## config.mk

```make
export PLATFORM = ihp-sg13g2
export DESIGN_NAME = serial_paralelo_rx_flat
export DESIGN_NICKNAME = d
export VERILOG_FILES = /design/src/rtl/serial_paralelo_rx_if.sv /design/src/rtl/serial_paralelo_rx.sv /design/src/flat_wrapper.sv
export SDC_FILE = /design/constraint.sdc
export NUM_CORES = 1
export LEC_CHECK = 0
export BUFFER_PORTS_ARGS = -buffer_cell sg13g2_buf_2
export CAP_MARGIN = 20
export CORE_MARGIN = 18
export CORE_UTILIZATION = 52
export DETAILED_ROUTE_END_ITERATION = 7
export PLACE_DENSITY_LB_ADDON = 0.12
export SKIP_LAST_GASP = 1
export SLEW_MARGIN = 20
export SYNTH_ARGS = -nofsm -noshare
export SYNTH_HDL_FRONTEND = slang
export SYNTH_SLANG_ARGS = --single-unit
export TNS_END_PERCENT = 10
```

## constraint.sdc

```tcl
create_clock -name clk -period 1 [get_ports clk]
set_input_delay 0.15 -clock clk [delete_from_list [all_inputs] [get_ports clk]]
set_output_delay 0.15 -clock clk [all_outputs]
set_load 0.03 [all_outputs]
```

## src/rtl/serial_paralelo_rx_if.sv

```systemverilog
// rtl/serial_paralelo_rx_if.sv - serial receiver bit input and aligned word output bundle
interface serial_paralelo_rx_if;
  logic       enb;
  logic       entrada;
  logic [9:0] salidas;
  logic       valido;
  logic       es_coma;
  logic       alineado;

  // Serial source side: drives the bit stream, observes recovered words
  modport master (
    output enb,
    output entrada,
    input  salidas,
    input  valido,
    input  es_coma,
    input  alineado
  );

  // Receiver side
  modport slave (
    input  enb,
    input  entrada,
    output salidas,
    output valido,
    output es_coma,
    output alineado
  );
endinterface

```

## src/rtl/serial_paralelo_rx.sv

```systemverilog
// rtl/serial_paralelo_rx.sv - 10-bit deserialiser with K28.5 comma word alignment
module serial_paralelo_rx #(
  parameter int              ANCHO         = 10,
  parameter logic [ANCHO-1:0] COMA_NEG     = 10'h0FA,
  parameter logic [ANCHO-1:0] COMA_POS     = 10'h305,
  parameter int              COMAS_ALINEAR = 3,
  parameter int              ERRORES_MAX   = 2
) (
  input logic                 clk,
  input logic                 rst,
  serial_paralelo_rx_if.slave bus
);

  typedef enum logic [1:0] {BUSCAR, VERIFICAR, ALINEADO} estado_t;

  localparam logic [3:0] ULTIMO = 4'(ANCHO - 1);
  localparam logic [3:0] C_COMAS = 4'(COMAS_ALINEAR);
  localparam logic [3:0] C_ERR = 4'(ERRORES_MAX);

  estado_t          r_estado;
  estado_t          w_estado_nxt;
  logic [ANCHO-1:0] r_sr;
  logic [ANCHO-1:0] r_salidas;
  logic [3:0]       r_cnt;
  logic [3:0]       r_ncomas;
  logic [3:0]       r_nerr;
  logic             r_valido;
  logic             r_es_coma;

  logic [ANCHO-1:0] w_salidas_nxt;
  logic [3:0]       w_cnt_nxt;
  logic [3:0]       w_ncomas_nxt;
  logic [3:0]       w_nerr_nxt;
  logic             w_valido_nxt;
  logic             w_es_coma_nxt;
  logic             w_coma;
  logic             w_limite;

  // Comma and word boundary are judged on the contents before the shift
  assign w_coma   = (r_sr == COMA_NEG) || (r_sr == COMA_POS);
  assign w_limite = (r_cnt == 4'd0);

  // Next-state and next-datapath decisions for one enabled bit
  always_comb begin
    w_estado_nxt  = r_estado;
    w_cnt_nxt     = (r_cnt == ULTIMO) ? 4'd0 : r_cnt + 4'd1;
    w_ncomas_nxt  = r_ncomas;
    w_nerr_nxt    = r_nerr;
    w_salidas_nxt = r_salidas;
    w_valido_nxt  = 1'b0;
    w_es_coma_nxt = r_es_coma;
    case (r_estado)
      BUSCAR: begin
        if (w_coma) begin
          w_cnt_nxt    = 4'd1;
          w_ncomas_nxt = 4'd1;
          w_estado_nxt = VERIFICAR;
        end
      end
      VERIFICAR: begin
        if (w_coma && w_limite) begin
          w_ncomas_nxt = r_ncomas + 4'd1;
          if (r_ncomas + 4'd1 == C_COMAS) begin
            w_estado_nxt = ALINEADO;
            w_nerr_nxt   = 4'd0;
          end
        end else if (w_coma) begin
          // Comma off the assumed phase: trust the newest one instead
          w_cnt_nxt    = 4'd1;
          w_ncomas_nxt = 4'd1;
        end
      end
      ALINEADO: begin
        if (w_limite) begin
          w_salidas_nxt = r_sr;
          w_valido_nxt  = 1'b1;
          w_es_coma_nxt = w_coma;
          if (w_coma) begin
            w_nerr_nxt = 4'd0;
          end
        end else if (w_coma) begin
          if (r_nerr + 4'd1 == C_ERR) begin
            w_estado_nxt = BUSCAR;
            w_nerr_nxt   = 4'd0;
            w_ncomas_nxt = 4'd0;
          end else begin
            w_nerr_nxt = r_nerr + 4'd1;
          end
        end
      end
      default: begin
        w_estado_nxt = BUSCAR;
      end
    endcase
  end

  // Alignment state register; frozen while the bit enable is low
  always_ff @(posedge clk or posedge rst) begin
    if (rst) begin
      r_estado <= BUSCAR;
    end else if (bus.enb) begin
      r_estado <= w_estado_nxt;
    end
  end

  // Shift register, counters and output word; a stalled edge only drops valido
  always_ff @(posedge clk or posedge rst) begin
    if (rst) begin
      r_sr      <= '0;
      r_cnt     <= 4'd0;
      r_ncomas  <= 4'd0;
      r_nerr    <= 4'd0;
      r_salidas <= '0;
      r_valido  <= 1'b0;
      r_es_coma <= 1'b0;
    end else if (bus.enb) begin
      r_sr      <= {r_sr[ANCHO-2:0], bus.entrada};
      r_cnt     <= w_cnt_nxt;
      r_ncomas  <= w_ncomas_nxt;
      r_nerr    <= w_nerr_nxt;
      r_salidas <= w_salidas_nxt;
      r_valido  <= w_valido_nxt;
      r_es_coma <= w_es_coma_nxt;
    end else begin
      r_valido  <= 1'b0;
    end
  end

  assign bus.salidas  = r_salidas;
  assign bus.valido   = r_valido;
  assign bus.es_coma  = r_es_coma;
  assign bus.alineado = (r_estado == ALINEADO);

endmodule
```

## src/flat_wrapper.sv

```systemverilog
// flat-port wrapper written by rule: the top's interface ports become plain ports
module serial_paralelo_rx_flat 
#(
  parameter int              ANCHO         = 10,
  parameter logic [ANCHO-1:0] COMA_NEG     = 10'h0FA,
  parameter logic [ANCHO-1:0] COMA_POS     = 10'h305,
  parameter int              COMAS_ALINEAR = 3,
  parameter int              ERRORES_MAX   = 2
)
  (clk, rst, bus_enb, bus_entrada, bus_salidas, bus_valido, bus_es_coma, bus_alineado);
  serial_paralelo_rx_if bus_i ();
  input logic clk;
  input logic rst;
  input wire logic [$bits(bus_i.enb)-1:0] bus_enb;
  input wire logic [$bits(bus_i.entrada)-1:0] bus_entrada;
  output wire logic [$bits(bus_i.salidas)-1:0] bus_salidas;
  output wire logic [$bits(bus_i.valido)-1:0] bus_valido;
  output wire logic [$bits(bus_i.es_coma)-1:0] bus_es_coma;
  output wire logic [$bits(bus_i.alineado)-1:0] bus_alineado;
  assign bus_i.enb = bus_enb;
  assign bus_i.entrada = bus_entrada;
  assign bus_salidas = bus_i.salidas;
  assign bus_valido = bus_i.valido;
  assign bus_es_coma = bus_i.es_coma;
  assign bus_alineado = bus_i.alineado;
  serial_paralelo_rx #(.ANCHO(ANCHO), .COMA_NEG(COMA_NEG), .COMA_POS(COMA_POS), .COMAS_ALINEAR(COMAS_ALINEAR), .ERRORES_MAX(ERRORES_MAX)) u_core (.clk(clk), .rst(rst), .bus(bus_i));
endmodule
```

# Word-level counts from Yosys, hierarchy flattened
# Cells that the tools add are included.
# totals
regBits	36
inputBits	4
# op_classes
addsub	3
eq_ne	13
mux	27
n_reduce_logical	10
# ops
cell	count
two-way mux 4 bit	14
one-hot mux 4 bit (2 select lines)	2
adder 4 x 1 -> 4 bit, second input constant	3
two-way mux 2 bit	6
one-hot mux 4 bit (3 select lines)	1
== test 10 bit, second input constant	1
== test 10 x 8 -> 1 bit, second input constant	1
!= test 2 x 1 -> 1 bit, second input constant	5
AND reduction 5 bit	2
== test 4 x 2 -> 1 bit, second input constant	2
AND reduction 7 bit	1
one-hot mux 2 bit (3 select lines)	1
== test 4 bit, second input constant	1
zero test 4 bit	1
two-way mux 1 bit	3
AND reduction 3 bit	1
nonzero test 3 bit	1
== test 2 x 1 -> 1 bit, second input constant	1
== test 2 bit, second input constant	1
zero test 2 bit	1
!= test 2 bit, second input constant	1
nonzero test 2 bit	1
logical AND 1 bit	1
logical OR 1 bit	1

# Logic depth before layout (Yosys ltp)
# Gate-level depths: netlist of the first run.
# logic_depth
depth_word	6
depth_mapped	7
depth_no_buf	5

# Worst setup path after synthesis of the first run
# No wires, ideal clock.
# synth_timing
path_kind	register to register
startpoint	register u_core.r_estado[1]
endpoint	register u_core.r_salidas[0], in the netlist u_core.bus.salidas[0]
setup_time_ns	0.122
t_arrival_ns	1.051
required_time_ns	0.878
path_slack_ns	-0.173
stages_incl_launch_ff	7
path_buffers	3
synth_period_minus_slack_ns	1.173
cell_sequence	dfrbpq_1 -> buf_2 -> nor2b_2 -> and3_1 -> buf_2 -> buf_2 -> mux2_1
# synth_via
elab_chain_cells	2
# synth_rtl
item	line	rtl
from (decl)	serial_paralelo_rx.sv:20	estado_t r_estado;
from (signal assigned)	serial_paralelo_rx.sv:102	r_estado <= w_estado_nxt;
== test 2 bit	n/a	
via bus_alineado	flat_wrapper.sv:19	output wire logic [$bits(bus_i.alineado)-1:0] bus_alineado;
AND reduction 3 bit (no line)	n/a	
to (signal assigned)	serial_paralelo_rx.sv:121	r_salidas <= w_salidas_nxt;
to (decl)	serial_paralelo_rx.sv:23	logic [ANCHO-1:0] r_salidas;
# The timed path passes the listed nets, and every way through them passes these cells.
# A chain may end at the register's enable or synchronous reset.

# Worst setup path after layout of the first run
# layout_timing
startpoint	register u_core.r_sr[7]
endpoint	register u_core.r_nerr[3]
# layout_via
elab_chain_cells	5
elab_cells_between_ends	7
cone_classes	eq/ne: 4; reduce/logical: 3
# layout_rtl
item	line	rtl
from (decl)	serial_paralelo_rx.sv:22	logic [ANCHO-1:0] r_sr;
from (signal assigned)	serial_paralelo_rx.sv:117	r_sr <= {r_sr[ANCHO-2:0], bus.entrada};
== test 10 x 8 -> 1 bit or == test 10 bit (tied branches)	serial_paralelo_rx.sv:40	assign w_coma = (r_sr == COMA_NEG) || (r_sr == COMA_POS);
logical OR 1 bit (*)	serial_paralelo_rx.sv:40	
logical AND 1 bit	serial_paralelo_rx.sv:61	if (w_coma && w_limite) begin
!= test 2 x 1 -> 1 bit (no line)	n/a	
AND reduction 5 bit (no line) (*)	n/a	
to (signal assigned)	serial_paralelo_rx.sv:120	r_nerr <= w_nerr_nxt;
to (decl)	serial_paralelo_rx.sv:26	logic [3:0] r_nerr;
# Mark *: on every way between the ends. The rest lies on a longest branch, timed or not.

==> results of run 1 <==
logic make-up after synthesis:
kind of cell    count (synthesis)  synth area share, %
simple gates                   74                 20.9
flops                          36                 54.4
compound gates                 31                 9.61
mux                            19                 10.6
buf+inv                        18                 4.47
state kept, by name, summed over array words and instances (netlist names):
register / cells
u_core.bus.salidas: 10
u_core.r_sr: 10
u_core.r_cnt: 4
u_core.r_ncomas: 4
u_core.r_nerr: 4
u_core.r_estado: 2
u_core.bus.es_coma: 1
u_core.bus.valido: 1
cells in the mapped netlist, drive strengths merged:
library cell / n
mux2: 19
nand2b: 8
o21ai: 17
a221oi: 1
inv: 10
or2: 5
nand2: 16
a21oi: 3
buf: 8
a21o: 4
and3: 1
nor3: 3
dfrbpq: 36
nand4: 3
and2: 2
a22oi: 6
nor2b: 7
nor4: 6
nor2: 9
nand3b: 4
or3: 1
nand3: 9
area by class of cell:
cell class | instances | area (um2) | area share (%)
sequential | 36 | 1780 | 44.1
clock buffer | 12 | 152 | 3.77
clock inverter | 4 | 21.8 | 0.538
timing repair buffer | 74 | 640 | 15.8
inverter | 10 | 54.4 | 1.35
multi-input combinational | 124 | 1390 | 34.5
metal layers:
metal / up-vias / global-route usage (%) / part of all wire, %
Metal1: 816 / - / -
Metal2: 706 / 17.3 / 56
Metal3: 35 / 9.53 / 42
Metal4: 0 / 0 / 2.3
Metal5: - / 0 / 0
metrics by stage:
stage	std cells	utilization, %	worst slack (ns)	hold WS, ns	power (mW)
after floorplan	178	-	-0.115	0.279	3.09
after global placement	241	63.4	-0.0669	0.306	3.38
after detailed placement	241	63.4	-0.147	0.312	3.43
after CTS	260	67.7	-0.0386	0.127	4.18
after global routing	260	68.0	-0.141	0.115	4.36
final	260	68.0	-0.0520	0.135	4.17
final timing paths:
check | start | endpoint | slack (ns) | cells past startpoint
max in group asynchronous | rst | u_core.r_sr[4] | 0.47 | 4
max reg2reg | u_core.r_sr[7] | u_core.r_nerr[3] | -0.05 | 6
min | bus_entrada | u_core.r_sr[0] | 0.13 | 2
max | u_core.r_sr[7] | u_core.r_nerr[3] | -0.05 | 6
min in group asynchronous | rst | u_core.r_estado[1] | 0.28 | 2
min reg2reg | u_core.bus.salidas[8] | u_core.bus.salidas[8] | 0.32 | 1
what timing repair did:
item / in CTS / in global routing
setup endpoints to repair: 22 / 26
hold endpoints to repair: 0 / 0
gates resized for setup: 12 / 4
setup buffers: 3 / 0
pin swaps: 8 / 3
power by group through the flow:
stage	clock (mW)	sequential (mW)	combinational (mW)
2_1_floorplan	0	2.69	0.398
5_1_grt	0.811	2.55	0.999
6_report	0.728	2.52	0.916
3_5_place_dp	0	2.52	0.908
4_1_cts	0.741	2.52	0.926
3_3_place_gp	0	2.51	0.872
critical path: stages (launching register included):
cell and delay, ns:
dfrbpq_2 0.22, nand2_2 0.06, nor4_2 0.16, a22oi_1 0.16, buf_1 0.13, o21ai_1 0.11, a21o_1 0.09
==> impl_metrics.toml, run 1 <==
[sta]
setup_tns_ns = -0.347
tightest_slew_ns = 0.188
rsz0062_at_grt = "true"
clock_skew_ns = 0.00563
fanout_violations = 0
fin_ws_ns = -0.0520
fin_crit_ns = 1.05
drv_slew = 0
fmax_mhz = 951
hold_violations = 0
setup_violations = 17
slew-limit-headroom_pct = 92.5
fin_crit_sh_pct = 105

[route]
via_per_inst = 5.99
metal4_length_um = 139
drc = 0
route.vias.total = 1557
ant_nets = 0
wl_metal2_mm = 3.31
drt_wl_total_mm = 5.92
routedWlPerCell_um = 22.8
route.metal3.wl_mm = 2.47
dr.first_iter.drc_count = 84
first_pass_iters = 4

[yosys]
syn-instance-count = 178
syn_area_um2 = 3240
netlist.top_cell.by_area = "dfrbpq_1"
syn-num-nets = 182
synthTopCellsByArea = "dfrbpq_1 (54%), mux2_1 (11%), o21ai_1 (4.8%)"
synth_top_area_share_pct = 54.4
seq_area_frac_synth_pct = 54.4
synth_cell_types = 27
synth-seq-cells = 36
synth_warnings = 1
synth.avg_cell_area_um2 = 18.2

[setup_path]
cp-end-kind = "flip-flop"
path_max_fanout = 4
crit_required_ns = 1.10
cp_data_arrival_time_ns = 1.16
worstSetupStartpointType = "flip-flop"
crit_type = "reg -> reg"

[finish]
design_area_um2 = 4040
drive_above_1_share_pct = 21.5
diodes = 0
fillers = 278
nNetsFinal = 259
area_growth_pct = 24.7
most-common-layout-cells = "buf_1 (50), dfrbpq_1 (26), buf_2 (22)"
final_common_cell = "buf_1"

[floorplanning]
die_area_um2 = 13200
core_um2 = 5950
ios = 17
initial_core_util_pct = 54.5
nWellTaps = 0
placement_rows = 20
fp.dieH_um = 115
chipWidth_um = 115

[clock_network]
cts_tree = "done"
numCtsBuffers = 9
hold_buffers = 0
clk_pin_slew_ns = 0.05
htree_levels = 3
cts-root-buf = "buf_4"
clock_latency_ns = 0.22
clkSinkCount = 36
clock_path_buffers = 2

[place]
dp_hpwl_mm = 4.45
portBuffers = 16
placed_cell_area_um2 = 3770
routabilityCongestion = 0.448

[global_routing]
grt_pass1_vias = 1545
antenna_found_initial = 0
grt_overflow_total = 0
grt_max_degree = 9
grt_usage_pct = 6.48
grt_first_pass_wirelength_mm = 9.31

[run_status]
failed_checks = "negative setup slack"
status = "complete, but fails checks"

[pwr]
p_sw_uw = 997
clkPwrFrac_pct = 17.5
p_int_mw = 3.17
pwr_density_cell_nw_per_um2 = 1030
p_comb_share_pct = 22.0
p_sw_share_pct = 23.9
leakage_nw = 146
vdd_ir_drop_max_uv = 23800
pwr-share-seq_pct = 60.5

[hold_path]
hp-class = "in -> reg"

[flow_run]
max-cap-violations = 0
No activity file was read; power rests on OpenSTA's default activity.
==> run 2: changes to the inputs <==
==> constraint.sdc (replaced) <==
create_clock -name clk -period 1 [get_ports clk]
set_input_delay 0.2 -clock clk [delete_from_list [all_inputs] [get_ports clk]]
set_output_delay 0.2 -clock clk [all_outputs]
set_load 0.03 [all_outputs]
==> run 2 against run 1 <==
  * The flow still finishes with violations (negative setup slack)
  * Non-clock buffer count is the same
  * Sequential cell count did not move
  * Die area unchanged
  * Hold slack improved by 0.039 ns
  * Maximum frequency shrank 3.7%
  * Via count is 2.3% lower
  * Final cell count is 0.38% lower
  * Register-to-register slack lost 0.04 ns
  * Clock-buffer cell count fell by 1
  * Power down 0.38%
  * Combinational power shrank 0.4%
  * Global-route usage rose by 0.13 points
  * Critical endpoint is now u_core.r_ncomas[1]
  * Largest cell class unchanged
  * Largest power group unchanged
==> impl_metrics.toml, run 2 (synthesis gave the netlist of run 1 again) <==
[setup_path]
r2r_cells = 6
worstSetupStartpointType = "flip-flop"
crit_required_ns = 1.10
path_max_fanout = 6
crit_type = "reg -> reg"
cp-end-kind = "flip-flop"
cp_data_arrival_time_ns = 1.19

[sta]
tightest_slew_ns = 0.315
drv_slew = 0
clock_skew_ns = 0.00655
rsz0062_at_grt = "true"
fin_ws_ns = -0.0926
setup_violations = 15
fmax_mhz = 915
slew-limit-headroom_pct = 87.4
hold_violations = 0
fin_crit_sh_pct = 109
fanout_violations = 0
fin_crit_ns = 1.09

[pwr]
leakage_nw = 143
p_comb_share_pct = 22.0
p_sw_share_pct = 23.8
p_int_mw = 3.16
vdd_ir_drop_max_uv = 12700
pwr-share-seq_pct = 60.9
pwr_density_cell_nw_per_um2 = 1020
clkPwrFrac_pct = 17.1
p_sw_uw = 987

[global_routing]
grt_usage_pct = 6.61
grt_overflow_total = 0
antenna_found_initial = 0
grt_pass1_vias = 1567
grt_first_pass_wirelength_mm = 9.49
grt_max_degree = 9

[place]
placed_cell_area_um2 = 3820
dp_hpwl_mm = 4.47
dp_cells = 244
pre_cts_slack_ns = -0.234
routabilityCongestion = 0.448
portBuffers = 16

[finish]
design_area_um2 = 4050
seqCellArea_um2 = 1780
finish.utilization_pct = 68.1
most-common-layout-cells = "buf_1 (51), dfrbpq_1 (27), mux2_1 (19), buf_2 (19), o21ai_1 (17)"
final_cells = 259
multi_input_area_um2 = 1390
area_growth_pct = 24.9
nNetsFinal = 259
drive_above_1_share_pct = 20.5
diodes = 0
fillers = 294
final_common_cell = "buf_1"

[clock_network]
clock_latency_ns = 0.22
clkSinkCount = 36
clock_path_buffers = 2
cts_tree = "done"
htree_levels = 3
cts-root-buf = "buf_4"
clk_pin_slew_ns = 0.05
numCtsBuffers = 9

[floorplanning]
initial_core_util_pct = 54.5
ios = 17
die_area_um2 = 13200
chipWidth_um = 115
fp.dieH_um = 115
core_um2 = 5950
placement_rows = 20
nWellTaps = 0

[route]
route.metal3.wl_mm = 2.34
route.vias.total = 1521
wl_metal2_mm = 3.19
routedWlPerCell_um = 22.2
drt_wl_total_mm = 5.76
via_per_inst = 5.87
first_pass_iters = 4
dr.first_iter.drc_count = 92
ant_nets = 0
drc = 0
metal4_length_um = 233

[run_status]
failed_checks = "negative setup slack"
status = "complete, but fails checks"

[flow_run]
max-cap-violations = 0

[hold_path]
hold_depth = 2
hp-class = "in -> reg"
[run 2: area by class of cell]
type,instances,area share (%)
clock buffer,11,3.58
inverter,10,1.39
sequential,36,43.9
timing repair buffer,74,16.3
clock inverter,4,0.537
multi-input combinational,124,34.3
[run 2: power by group through the flow]
stage	clock network (mW)	registers [mW]	logic (mW)
after floorplan	0	2.69	0.398
after global placement	0	2.51	0.881
after detailed placement	0	2.53	0.903
after CTS	0.724	2.51	0.916
after global routing	0.775	2.55	1.00
final	0.711	2.53	0.912
[run 2: per-stage QoR]
step	hold slack, ns	setup TNS (ns)	power (mW)
after global routing	0.156	-2.37	4.33
after CTS	0.165	-1.03	4.15
after floorplan	0.294	-2.39	3.09
after global placement	0.309	-1.69	3.39
final	0.174	-0.476	4.15
after detailed placement	0.310	-3.11	3.43
[run 2: worst paths after layout]
kind,start,endpoint,slack [ns]
max in group asynchronous,rst,u_core.bus.salidas[1],0.43
setup reg to reg,u_core.r_sr[5],u_core.r_ncomas[1],-0.09
min in group asynchronous,rst,u_core.r_estado[1],0.45
hold / removal,bus_entrada,u_core.r_sr[0],0.17
setup / recovery,u_core.r_sr[5],u_core.r_ncomas[1],-0.09
hold reg to reg,u_core.bus.salidas[8],u_core.bus.salidas[8],0.32
[run 2: critical path: stages, from the launching register on]
cell and delay, ns:
dfrbpq_1 0.20, nand2_1 0.09, nor4_1 0.14, a22oi_1 0.16
buf_2 0.14, o21ai_1 0.13, nand3_1 0.11
[run 2: what timing repair did]
action	in CTS	in global routing
cloned	0	0
hold buffers	0	0
resized for setup	5	8
pin swaps	5	5
setup buffers	2	0
setup endpoints to repair	21	26
[run 2: per-layer routing]
metal	global-route usage [%]	part of all wire, %	up-vias
Metal2	18.1	55	662
Metal5	0	0	-
Metal4	0	4.0	0
Metal3	9.39	41	45
Metal1	-	-	814
